===== src/rtl/alu_ctrl_mc.sv =====
// Registered ALU control decoder with multi-cycle MULT/DIV sequencing and stall handshake.
// Optional macro ALU_CTRL_TRAP_EN: undecodable R-type funct traps (alu_op all ones, sticky illegal).
module alu_ctrl_mc #(
    parameter int OP_W       = 4,
    parameter int MUL_CYCLES = 4,
    parameter int DIV_CYCLES = 32
) (
    input  logic            clk,
    input  logic            rst,
    input  logic            in_valid,
    output logic            in_ready,
    input  logic [2:0]      ctrl,
    input  logic [5:0]      funct,
    input  logic            flush,
    output logic            out_valid,
    output logic [OP_W-1:0] alu_op,
    output logic            md_start,
    output logic            md_busy,
    output logic            md_done,
    output logic            illegal
);

    localparam int CNT_W = 6;
    localparam logic [CNT_W-1:0] MUL_LOAD = CNT_W'(MUL_CYCLES - 1);
    localparam logic [CNT_W-1:0] DIV_LOAD = CNT_W'(DIV_CYCLES - 1);
    localparam logic [CNT_W-1:0] CNT_ZERO = {CNT_W{1'b0}};
    localparam logic [CNT_W-1:0] CNT_ONE  = {{(CNT_W-1){1'b0}}, 1'b1};

    localparam logic [3:0] OP_ADD = 4'b0000;
    localparam logic [3:0] OP_SUB = 4'b0001;
    localparam logic [3:0] OP_AND = 4'b0010;
    localparam logic [3:0] OP_OR  = 4'b0011;
    localparam logic [3:0] OP_SLT = 4'b0100;
    localparam logic [3:0] OP_XOR = 4'b0101;
    localparam logic [3:0] OP_NOR = 4'b0110;
    localparam logic [3:0] OP_J   = 4'b0111;
    localparam logic [3:0] OP_SLL = 4'b1000;
    localparam logic [3:0] OP_SRL = 4'b1001;
    localparam logic [3:0] OP_MUL = 4'b1010;
    localparam logic [3:0] OP_DIV = 4'b1011;

    typedef enum logic [1:0] {
        ST_IDLE = 2'b00,
        ST_BUSY = 2'b01,
        ST_DONE = 2'b10
    } state_t;

    typedef struct packed {
        logic [3:0] code;
        logic       is_mul;
        logic       is_div;
        logic       bad;
    } dec_t;

    function automatic dec_t decode_op(input logic [2:0] c, input logic [5:0] f);
        dec_t d;
        d.code   = OP_ADD;
        d.is_mul = 1'b0;
        d.is_div = 1'b0;
        d.bad    = 1'b0;
        case (c)
            3'b000: begin
                case (f)
                    6'b100000: d.code = OP_ADD;
                    6'b100010: d.code = OP_SUB;
                    6'b100100: d.code = OP_AND;
                    6'b100101: d.code = OP_OR;
                    6'b101010: d.code = OP_SLT;
                    6'b100110: d.code = OP_XOR;
                    6'b100111: d.code = OP_NOR;
                    6'b000000: d.code = OP_SLL;
                    6'b000010: d.code = OP_SRL;
                    6'b011000, 6'b011001: begin
                        d.code   = OP_MUL;
                        d.is_mul = 1'b1;
                    end
                    6'b011010, 6'b011011: begin
                        d.code   = OP_DIV;
                        d.is_div = 1'b1;
                    end
                    default: d.bad = 1'b1;
                endcase
            end
            3'b001, 3'b010, 3'b110: d.code = OP_ADD;
            3'b011, 3'b100:         d.code = OP_SUB;
            3'b101:                 d.code = OP_J;
            3'b111:                 d.code = OP_SLT;
            default:                d.code = OP_ADD;
        endcase
        return d;
    endfunction

    state_t          state_q, state_d;
    logic [CNT_W-1:0] cnt_q, cnt_d;
    logic [OP_W-1:0] alu_op_q, alu_op_d;
    logic            out_valid_q, out_valid_d;
    logic            md_start_q, md_start_d;
    logic            md_busy_q, md_busy_d;
    logic            md_done_q, md_done_d;
    logic            illegal_q, illegal_d;
    logic            accept_s;
    dec_t            dec_s;

    // Flush outranks a new input; nothing is taken while a multi-cycle op is running.
    assign accept_s = in_valid & ~md_busy_q & ~flush;
    assign dec_s    = decode_op(ctrl, funct);

    // Next-state and registered-output computation for the sequencer.
    always_comb begin
        state_d     = state_q;
        cnt_d       = cnt_q;
        alu_op_d    = alu_op_q;
        out_valid_d = 1'b0;
        md_start_d  = 1'b0;
        md_done_d   = 1'b0;
        illegal_d   = illegal_q;

        case (state_q)
            ST_IDLE: begin
                state_d = ST_IDLE;
            end
            ST_BUSY: begin
                if (flush) begin
                    state_d = ST_IDLE;
                end else if (cnt_q == CNT_ZERO) begin
                    state_d   = ST_DONE;
                    md_done_d = 1'b1;
                end else begin
                    cnt_d = cnt_q - CNT_ONE;
                end
            end
            ST_DONE: begin
                state_d = ST_IDLE;
            end
            default: begin
                state_d = ST_IDLE;
            end
        endcase

        if (accept_s) begin
            out_valid_d = 1'b1;
`ifdef ALU_CTRL_TRAP_EN
            alu_op_d  = dec_s.bad ? {OP_W{1'b1}} : OP_W'(dec_s.code);
            illegal_d = dec_s.bad;
`else
            alu_op_d  = dec_s.bad ? OP_W'(OP_ADD) : OP_W'(dec_s.code);
            illegal_d = 1'b0;
`endif
            if (dec_s.is_mul) begin
                state_d    = ST_BUSY;
                cnt_d      = MUL_LOAD;
                md_start_d = 1'b1;
            end else if (dec_s.is_div) begin
                state_d    = ST_BUSY;
                cnt_d      = DIV_LOAD;
                md_start_d = 1'b1;
            end else begin
                md_start_d = 1'b0;
            end
        end else begin
            out_valid_d = 1'b0;
        end

        md_busy_d = (state_d == ST_BUSY);
    end

    // Sequencer state and output registers, cleared asynchronously.
    always_ff @(posedge clk or posedge rst) begin
        if (rst) begin
            state_q     <= ST_IDLE;
            cnt_q       <= CNT_ZERO;
            alu_op_q    <= {OP_W{1'b0}};
            out_valid_q <= 1'b0;
            md_start_q  <= 1'b0;
            md_busy_q   <= 1'b0;
            md_done_q   <= 1'b0;
            illegal_q   <= 1'b0;
        end else begin
            state_q     <= state_d;
            cnt_q       <= cnt_d;
            alu_op_q    <= alu_op_d;
            out_valid_q <= out_valid_d;
            md_start_q  <= md_start_d;
            md_busy_q   <= md_busy_d;
            md_done_q   <= md_done_d;
            illegal_q   <= illegal_d;
        end
    end

    assign in_ready  = ~md_busy_q;
    assign out_valid = out_valid_q;
    assign alu_op    = alu_op_q;
    assign md_start  = md_start_q;
    assign md_busy   = md_busy_q;
    assign md_done   = md_done_q;
    assign illegal   = illegal_q;

endmodule


===== config.mk =====
export PLATFORM = asap7
export DESIGN_NAME = alu_ctrl_mc
export DESIGN_NICKNAME = d
export VERILOG_FILES = /design/src/rtl/alu_ctrl_mc.sv
export SDC_FILE = /design/constraint.sdc
export NUM_CORES = 1
export LEC_CHECK = 0
export BUFFER_PORTS_ARGS = -buffer_cell BUFx4_ASAP7_75t_R
export CELL_PAD_IN_SITES_DETAIL_PLACEMENT = 1
export CELL_PAD_IN_SITES_GLOBAL_PLACEMENT = 1
export CORE_MARGIN = 1.5
export CORE_UTILIZATION = 25
export CORNER = BC
export DETAILED_ROUTE_END_ITERATION = 6
export GPL_TIMING_DRIVEN = 1
export PLACE_DENSITY = 0.5
export SLEW_MARGIN = 20
export SYNTH_ARGS = -nofsm -noshare
export SYNTH_HDL_FRONTEND = slang
export SYNTH_SLANG_ARGS = --single-unit

===== constraint.sdc =====
# times in ps, capacitances in fF
create_clock -name clk -period 200 [get_ports clk]
set_input_delay 0 -clock clk [delete_from_list [all_inputs] [get_ports clk]]
set_output_delay 0 -clock clk [all_outputs]
set_load 0.5 [all_outputs]

After elaboration in Yosys (flattened, before gate mapping)
Index checks and enable logic that the tools add are counted.
{"block": "word_totals", "inputBits": 13, "wordCells": 67, "ff_bits": 16, "output_inout_bits": 10}
{"block": "classes", "eq_ne": 21, "muxes": 26, "bitwise": 4, "n_reduce_logical": 8, "addsub": 1}
{"op": "$eq A6 B6 Y1 const B", "n": 7}
{"op": "$pmux W4 S10", "n": 1}
{"op": "$mux W6", "n": 6}
{"op": "$eq A6 B5 Y1 const B", "n": 4}
{"op": "$pmux W4 S5", "n": 1}
{"op": "$reduce_or A13 Y1", "n": 1}
{"op": "$eq A3 B3 Y1 const B", "n": 4}
{"op": "$logic_not A6 Y1", "n": 2}
{"op": "$mux W2", "n": 6}
{"op": "$mux W1", "n": 10}
{"op": "$eq A3 B2 Y1 const B", "n": 2}
{"op": "$eq A6 B2 Y1 const B", "n": 1}
{"op": "$reduce_or A2 Y1", "n": 3}
{"op": "$sub A6 B1 Y6 const B", "n": 1}
{"op": "$eq A2 B1 Y1 const B", "n": 2}
{"op": "$mux W4", "n": 1}
{"op": "$eq A3 B1 Y1 const B", "n": 1}
{"op": "$logic_not A3 Y1", "n": 1}
{"op": "$mux W3", "n": 1}
{"op": "$reduce_or A3 Y1", "n": 1}
{"op": "$and A1 B1 Y1", "n": 2}
{"op": "$not A1 Y1", "n": 2}

Logic depth before layout (Yosys ltp)
Gate-level depths: netlist of run 1.
{"block": "logic_depth", "depth_word": 8, "ltp_mapped": 5, "mapped_depth_nobuf": 5}

Worst setup path after synthesis of run 1
No wires, ideal clock.
{"block": "synth_timing", "kind": "register to register", "start": "register cnt_q[1]", "end": "register cnt_q[4]", "path_slack_ps": 46.1, "path_buffers": 0, "path_stages_with_launch": 5, "setup_time_ps": 14.6, "arrival_time_ps": 139.2, "path_cell_list": "DFFASRHQNx1 AND3x4 AND4x2 XNOR2x2 AO21x2"}
{"block": "synth_between", "elab_chain_cells": 7, "elab_cells_between_ends": 8, "cone_classes": "add/sub (1); mux (6); reduce/logical (1)"}
{"item": "from (decl)", "line_no": "94", "source": "logic [CNT_W-1:0] cnt_q, cnt_d;"}
{"item": "from (signal assigned)", "line_no": "180", "source": "cnt_q <= cnt_d;"}
{"item": "$sub A6 B1 Y6 / $logic_not A6 Y1 (equally long branches)", "line_no": "129, 125"}
{"item": "$mux W6 *", "line_no": "125", "source": "end else if (cnt_q == CNT_ZERO) begin"}
{"item": "$mux W6 *", "line_no": "123", "source": "if (flush) begin"}
{"item": "$mux W6 *", "line_no": "118", "source": "case (state_q)"}
{"item": "$mux W6", "line_no": "153", "source": "end else if (dec_s.is_div) begin"}
{"item": "$mux W6", "line_no": "149", "source": "if (dec_s.is_mul) begin"}
{"item": "$mux W6 *", "line_no": "140", "source": "if (accept_s) begin"}
{"item": "via cnt_d[4]", "line_no": "94"}
Mark *: on every way through the listed nets, which the timed path passes. The rest lies on a longest branch.
A chain may end at the register's enable or synchronous reset.

Worst setup path in the final report of run 1
{"block": "layout_timing", "start": "register md_busy_q, in the netlist md_busy", "end": "register alu_op_q[0], in the netlist alu_op[0]"}
{"block": "layout_between", "elab_chain_cells": 3}
{"item": "from (decl)", "line_no": "98", "source": "logic md_busy_q, md_busy_d;"}
{"item": "from (signal assigned)", "line_no": "184", "source": "md_busy_q <= md_busy_d;"}
{"item": "$not A1 Y1", "line_no": "105", "source": "assign accept_s = in_valid & ~md_busy_q & ~flush;"}
{"item": "$and A1 B1 Y1 (2 in series)", "line_no": "105"}
{"item": "via accept_s", "line_no": "101", "source": "logic accept_s;"}
{"item": "to (signal assigned)", "line_no": "172", "source": "alu_op_q <= {OP_W{1'b0}};"}
{"item": "to (signal assigned)", "line_no": "181", "source": "alu_op_q <= alu_op_d;"}
{"item": "to (decl)", "line_no": "95", "source": "logic [OP_W-1:0] alu_op_q, alu_op_d;"}
The timed path passes the listed nets, and every way through them passes these cells.

==> impl_results.md, run 1 <==
* H-tree depth at 1
* Clk_skew at roughly 2.6 ps
* Hold Worst Slack at 0.498 ps
* Cells after synthesis at 98
* CTS root buffer: BUFx2
* Largest cells by area after synthesis: DFFASRHQNx1, INVx1, XNOR2x2
* Die X at 10.4 um
* CP max FO at 5
* Required @ worst endpoint at between 200 and 250 ps
* Die span in y at 10.4 um
* Setup TNS at 0 ps
* P per Cell Area at 13,100 nW/um^2
* Max-cap violation count at 0
* Starting density of the core at 25.6%
* Static Leak at 9.93 nW
* GRT Util Overall at about 3.4%
* Yosys warns at 1
* CP Launch Type: flip-flop
* Clock buffer count from CTS at 3
* # rows at 27
* Area growth, synth to finish at 37.2%
* Synth async-reset ratio at between 90% and 100%
* Synthesized area at 13.8 um^2
* DRC at 0
* I/O pin total at 23
* Clock latency on the worst-skew pair at 33 ps
* M4 Usage GRT at 1.07%
* Vias in the first global route at about 1,100
* Die area at 109 um^2
* Worst-margin pin slew at 97.8 ps
* Slew Limit Fails at 0
* Maximum vdd drop at 2.43 mV
* DR vias/cell at 5.09
* Worst min path class: in2async
* Via count at 1,002
* Crit path arrival time at 200 ps
* Clock Sinks at 15
* Unique cell type count in the Yosys netlist at 35
* Crit. End Element: flip-flop
* Share of cells above drive strength 1 at 41.3%
* Top cell type's share of synthesized area at 41.1%
* Final ANT Viol Nets at 0
* Drt first pass iters at 2
* Final hold violation count at 0
* Largest net degree at the start of global routing at 16
* DRT iter0 DRCs at 9
* Clk buf depth at 2
* Core Box Area at between 50 and 60 um^2
* Status: complete, no violations
* Total Nets Final at 157
* GR Layer Usage M3 at 6.48%
* Synthesis-stage register bit count at 15
* Grt ovf at 0
* Most common flop cell mapped by yosys: DFFASRHQNx1
* CP max-delay cell: DFFASRHQNx1
* Routed Wire Length at 285 um
* # fillers at 326
* Unrepaired setup endpoints after global routing: false
* Busiest grt layer: M2
* Wire length per cell at 1.45 um
* GRT M2 Usage at 7.29%
* Buf/Inv on CP at 2
* Gpl congestion at 0.497
* Critical path class: reg2reg
* Slew headroom at 69.4%
* Antenna Cells at 0
* Dpl hpwl at approximately 240 um
* Cell taking the most area after synthesis: DFFASRHQNx1
* CTS tree: done
* Final Power at 0.000248 W
* Crit path time final at between 150 and 200 ps
* Clk slew on worst S/H paths at 21 ps
* CP max stage delay at a little over 60 ps
* IO Port Bufs at 21
* Average size of a mapped cell at 0.141 um^2
* Cell Chain, Critical Path: NAND2x2, OR2x2, INVx2, OA211x2, OAI21x1, BUFx2
* First-pass GRT wire length at around 490 um
* Final critical-path share of the clock period at 88.7%
* Setup Viol. Count Final at 0
* Achievable Freq at 5.64 GHz
* Seq/Total Area, Yosys at between 40% and 50%
* Cell family with most CP delay: flip-flops
Yosys cell counts (all sizes together) (2+ instances only):
cell and n:
AO21 7, DFFASRHQN 15, AND3 9, XNOR2 4
OR4 3, OR3 3, OR2 2, OAI21 3
AND2 5, BUF 2, AND4 4, NAND2 6
NOR2 4, INV 18, AO32 2
layout by cell type, fill, tap and decap left out, drive strengths merged, types with 3 or more instances in the layout:
cell	Yosys	final
AND2	5	5
AND3	9	9
AND4	4	4
AO21	7	7
BUF	2	33
DFFASRHQN	15	15
INV	18	18
NAND2	6	6
NOR2	4	4
OAI21	3	3
OR3	3	3
OR4	3	3
TIEHI	1	15
XNOR2	4	4
repair_timing:
action,in CTS,in global routing
setup buffers,0,0
hold endpoints to repair,19,0
gates resized for setup,0,0
endpoints found under the setup margin,0,0
hold buffers,8,0
metal layers:
| metal | up-vias | wire length [um] |
|---|---|---|
| M3 | 32 | 130 |
| M5 | 0 | 14 |
| M6 | 0 | 0 |
| M2 | 553 | 122 |
| M1 | 403 | - |
| M4 | 14 | 18 |
| M7 | - | 0 |
stage by stage:
| step | worst slack, ps | cells | util, % | instance area (um^2) |
|---|---|---|---|---|
| 3_3_place_gp | 41.1 | 185 | 33.3 | 17.9 |
| 6_report | 22.6 | 197 | 35.2 | 19.0 |
| 3_5_place_dp | 38.2 | 185 | 33.3 | 17.9 |
| 5_1_grt | 17.8 | 197 | 35.2 | 19.0 |
| 4_1_cts | 23.1 | 197 | 35.2 | 19.0 |
| 2_1_floorplan | 46.1 | 112 | - | 14.4 |
registers in the layout, indices dropped and copies added, names as in the netlist:
name       cells
cnt_q          6
md_busy        1
md_start       1
md_done        1
alu_op         4
state_q        1
out_valid      1
cell families (layout without fill, tap and decap cells):
kind of cell              count (synthesis)  count (layout)  share of synthesized area, %
xor gates and xnor gates                  4               4                          4.64
other                                     2              16                         0.633
and+or+nand+nor                          39              39                          31.0
DFF                                      15              15                          41.1
buffers and inverters                    20              51                          7.38
AOI/OAI and AO/OA                        18              18                          15.2
worst reg2reg max path, stage delays in order, from the launching register on:
cell and delay [ps]:
DFFASRHQNx1 61, NAND2x2 25, OR2x2 24, INVx2 11
OA211x2 25, OAI21x1 6, BUFx2 15
worst paths after layout:
path,slack [ps],startpoint,to,cells past startpoint
worst max-delay path,23,md_busy$_DFF_PP0_,alu_op[0]$_DFFE_PP0P_,6
worst min-delay path,0.5,rst,out_valid$_DFF_PP0_,3
worst max register to register,23,md_busy$_DFF_PP0_,alu_op[0]$_DFFE_PP0P_,6
worst min register to register,40,cnt_q[5]$_DFF_PP0_,cnt_q[5]$_DFF_PP0_,1
max in group asynchronous,178,rst,alu_op[3]$_DFFE_PP0P_,3
min in group clk,2,ctrl[2],alu_op[2]$_DFFE_PP0P_,4
power breakdown:
group	switching [W]	internal, W
clock	0.0000412	0.0000539
sequential	0.00000638	0.0000912
combinational	0.0000254	0.0000302
total	0.0000730	0.000175
cell type report:
class	instances	area, um^2	area share [%]
tap	54	1.57	8.30
multi-input combinational	61	7.03	37.0
timing repair buffer	29	2.73	14.4
tie	16	0.700	3.69
clock buffer	4	0.452	2.38
inverter	18	0.802	4.23
sequential	15	5.69	30.0
Note: power is estimated with default switching activity, not from simulation.
==> run 2, diff against run 1 <==
- SETUP_SLACK_MARGIN: unset -> 40.0
==> impl_results.md, run 2 (synthesis gave the netlist of run 1 again) <==
* I/O pin total at 23
* Die area at 109 um^2
* Clk_skew at 2.64 ps
* Via count at 1,017
* Grt ovf at 0
* Wire length per cell at 1.45 um
* DR vias/cell at 5.09
* Commonest non-fill, non-tap cell in the layout: BUFx4
* Cell Chain, Critical Path: AND3x4, AND4x2, XNOR2x2, AO21x2
* CTS tree: done
* CP max stage delay at 54 ps
* Dpl hpwl at ~240 um
* Max reg flops at 6
* Area growth, synth to finish at 39.1%
* Static Leak at roughly 10 nW
* CTS root buffer: BUFx2
* Routed Wire Length at approximately 290 um
* DRT iter0 DRCs at 8
* GR Layer Usage M3 at 6.48%
* GRT Util Overall at 3.41%
* Setup TNS at 0 ps
* Most frequent cells in the layout: BUFx4, INVx1, DFFASRHQNx1, TIEHIx1, BUFx2
* Vias in the first global route at ~1,100
* RR Startpoint: cnt_q[0]$_DFF_PP0_
* Final hold violation count at 0
* Slew Limit Fails at 0
* Worst reg2reg path endpoint: cnt_q[4]$_DFF_PP0_
* Clock Sinks at 15
* GRT M2 Usage at 7.36%
* Reg2Reg Setup Slack at 43 ps
* FF-to-FF path depth at 4
* Clk slew on worst S/H paths at 23 ps
* H-tree depth at 1
* Crit. End Element: flip-flop
* Unrepaired setup endpoints after global routing: false
* Crit path arrival time at 180 ps
* Starting density of the core at 25.6%
* Share of cells above drive strength 1 at 42.5%
* Post-CTS Resized at 0
* DRC at 0
* Antenna Cells at 0
* Worst-margin pin slew at 97.8 ps
* Status: complete, no violations
* Clk buf depth at 2
* Largest net degree at the start of global routing at 16
* Final critical-path share of the clock period at 78.3%
* CP max FO at 5
* # rows at 27
* Crit path time final at 157 ps
* P per Cell Area at 12,900 nW/um^2
* Total Nets Final at 160
* CP max-delay cell: DFFASRHQNx1
* Achievable Freq at 6.38 GHz
* First-pass GRT wire length at approximately 500 um
* Critical path class: reg2reg
* Core Box Area at 53.9 um^2
* Clock latency on the worst-skew pair at 33 ps
* Die X at 10.4 um
* CP Launch Type: flip-flop
* Gpl congestion at around 0.50
* Required @ worst endpoint at roughly 220 ps
* IO Port Bufs at 21
* Max-cap violation count at 0
* Busiest grt layer: M2
* M4 Usage GRT at less than 1%
* Biggest register: cnt_q
* Drt first pass iters at 2
* Final Power at about 0.00025 W
* Final ANT Viol Nets at 0
* Maximum vdd drop at roughly 2.3 mV
* Setup Viol. Count Final at 0
* Slew headroom at 69.4%
* Worst min path class: in2async
* Die span in y at 10.4 um
* Clock buffer count from CTS at 3
[run 2: cell count changes in the layout (fill, tap and decap cells not counted)]
cell   delta
BUFx3     +3
[run 2: worst max path at each step]
stage	start	endpoint	slack (ps)
2_1_floorplan	cnt_q[1]$_DFF_PP0_	cnt_q[4]$_DFF_PP0_	46
3_3_place_gp	md_busy$_DFF_PP0_	alu_op[0]$_DFFE_PP0P_	41
3_5_place_dp	md_busy$_DFF_PP0_	alu_op[0]$_DFFE_PP0P_	38
4_1_cts	cnt_q[1]$_DFF_PP0_	cnt_q[4]$_DFF_PP0_	41
5_1_grt	cnt_q[0]$_DFF_PP0_	cnt_q[4]$_DFF_PP0_	41
6_report	cnt_q[0]$_DFF_PP0_	cnt_q[4]$_DFF_PP0_	43
[run 2: worst max-delay path, delay by kind of cell, from the launching register on]
family	cells	cell delay, ps
AOI/OAI and AO/OA	1	14
xor gates and xnor gates	1	22
DFF	1	54
and+or+nand+nor	2	55
[run 2: cell type report]
cell class	count	area [um^2]
multi-input cells	61	7.03
repair buffers	32	2.99
inverters	18	0.802
well taps	54	1.57
clock buffers	4	0.452
fillers	334	34.7
flip-flops and latches	15	5.69
tie cells	16	0.700
[run 2: power by group]
group	switching [W]	leakage [nW]	internal, W	total (W)
combinational	0.0000256	8.19	0.0000306	0.0000562
sequential	0.00000625	1.72	0.0000913	0.0000975
clock	0.0000406	0.359	0.0000539	0.0000945
[run 2: timing repair]
action,in CTS,in global routing
setup endpoints to repair,2,1
hold endpoints to repair,19,0
hold buffers,8,0
setup buffers,1,2
[run 2: routing by layer]
layer	routed length, um	vias to the layer above
M1	-	409
M2	124	563
M3	135	33
M4	15	12
M5	13	0
M6	0	0
M7	0	-
[run 2: per-stage QoR]
step                cells  cell area [um^2]  hold slack [ps]  utilization, %  setup slack (ps)
finish                200              19.2            0.941            35.7              43.3
global route          200              19.2             2.37            35.7              40.9
CTS                   198              19.1            0.715            35.3              41.0
detailed placement    185              17.9             26.5            33.3              38.2
global placement      185              17.9             26.7            33.3              41.1
floorplan             112              14.4             5.06               -              46.1
==> run 3, diff against run 2 <==
- PLACE_DENSITY: 0.5 -> 0.51
- clock period: 200 -> 135 ps (I/O delays scaled with it)
==> impl_results.md, run 3 (synthesis gave the netlist of run 1 again) <==
* CP max FO at 6
* Max reg flops at 6
* Area growth, synth to finish at 47.7%
* GRT Util Overall at ~3.6%
* Static Leak at 11.8 nW
* Antenna Cells at 0
* Biggest register: cnt_q
* Maximum vdd drop at 3.42 mV
* Clock buffer count from CTS at 3
* Most frequent cells in the layout: INVx1, DFFASRHQNx1, TIEHIx1, BUFx3, BUFx4
* Routed Wire Length at 303 um
* Achievable Freq at 6.46 GHz
* Die area at approximately 110 um^2
* Total Nets Final at roughly 170
* First-pass GRT wire length at ~510 um
* Final ANT Viol Nets at 0
* Reg2Reg Setup Slack at -20 ps
* Setup Viol. Count Final at 12
* Max-cap violation count at 0
* Starting density of the core at 25.6%
* Hold Path Depth at 3
* DRT iter0 DRCs at 26
* Status: complete, but fails checks
* Die X at 10.4 um
* Die span in y at 10.4 um
* Final Power at ~0.00034 W
* Unrepaired setup endpoints after global routing: true
* Share of cells above drive strength 1 at 47.8%
* DR vias/cell at 5.03
* P per Cell Area at 16,500 nW/um^2
* Setup slack at placement at -18.8 ps
* Dpl hpwl at ~240 um
* Final critical-path share of the clock period at 115%
* RR Startpoint: md_busy$_DFF_PP0_
* Critical Path Sink: cnt_q[4]$_DFF_PP0_
* H-tree depth at 1
* Clk buf depth at 2
* Slew headroom at approximately 70%
* CP Launch Type: flip-flop
* Crit path time final at 155 ps
* Commonest non-fill, non-tap cell in the layout: INVx1
* Required @ worst endpoint at roughly 150 ps
* Clk slew on worst S/H paths at 20 ps
* Critical path origin: md_busy$_DFF_PP0_
* Crit path arrival time at 175 ps
* CTS tree: done
* Core Box Area at 53.9 um^2
* Clk_skew at 2.10 ps
* Setup TNS at -166 ps
* Worst min path class: in2reg
* Vias in the first global route at 1,071
* IO Port Bufs at 21
* CTS root buffer: BUFx2
* # rows at 27
* Largest net degree at the start of global routing at 16
* Clock Sinks at 15
* Worst-margin pin slew at 96.1 ps
* Failing checks: negative setup slack
* Clock latency on the worst-skew pair at 32 ps
* DRC at 0
* Final hold violation count at 0
* I/O pin total at 23
* Drt first pass iters at 2
* Via count at 1,061
* Final worst slack at -19.7 ps
* Crit. End Element: flip-flop
* FF-to-FF path depth at 4
* Worst reg2reg path endpoint: cnt_q[4]$_DFF_PP0_
* Wire length per cell at 1.44 um
* Critical path class: reg2reg
* Grt ovf at 0
* Slew Limit Fails at 0
* Gpl congestion at 0.539
run 3: changes by cell type in the layout (fill, tap and decap cells not counted), sizes merged:
cell,change
BUF,+11
run 3: layer usage:
layer	GRT usage (%)	vias up	routed length, um
M1	-	431	-
M2	8.38	581	131
M3	6.48	35	140
M4	0.992	14	17
M5	1.52	0	13
M6	0	0	0
M7	0	-	0
run 3: area by class of cell:
cell class                      instances  area, um^2
Sequential cell                        15        5.69
Fill cell                             330        33.5
Tie cell                               16       0.700
Tap cell                               54        1.57
Timing Repair Buffer                   43        4.23
Multi-Input combinational cell         61        7.10
Clock buffer                            4       0.292
Inverter                               18       0.831
run 3: timing repair:
action	4_1_cts	5_1_grt
pin swaps	7	3
setup buffers	3	3
hold endpoints to repair	19	0
gates resized for setup	13	3
hold buffers	6	0
setup endpoints to repair	24	24
run 3: how the worst min path moves through the flow:
stage / to / from
after floorplan: alu_op[0]$_DFFE_PP0P_ / funct[1]
after global placement: alu_op[0]$_DFFE_PP0P_ / ctrl[0]
after detailed placement: alu_op[0]$_DFFE_PP0P_ / ctrl[0]
after CTS: alu_op[2]$_DFFE_PP0P_ / ctrl[2]
after global routing: alu_op[2]$_DFFE_PP0P_ / funct[5]
final: alu_op[2]$_DFFE_PP0P_ / funct[5]
run 3: power breakdown:
part	internal [W]	leakage (nW)	total, W	switching (W)
clock	0.0000396	0.174	0.0000952	0.0000556
sequential	0.000135	1.72	0.000142	0.00000658
combinational	0.0000552	9.87	0.0000991	0.0000439
run 3: stage by stage:
stage          hold slack, ps  std cells  area (um^2)  utilization, %
3_5_place_dp             26.7        195         18.8            34.9
3_3_place_gp             26.1        195         18.8            34.9
5_1_grt                 0.574        211         20.4            37.8
2_1_floorplan            5.06        112         14.4               -
6_report                 1.09        211         20.4            37.8
4_1_cts                 0.267        208         20.1            37.2
run 3: worst max-delay path, stage by stage (launching register included):
cell and delay [ps]:
DFFASRHQNx1 59, NOR2x2 17, AND4x2 29, XNOR2x2 21, AO21x2 15
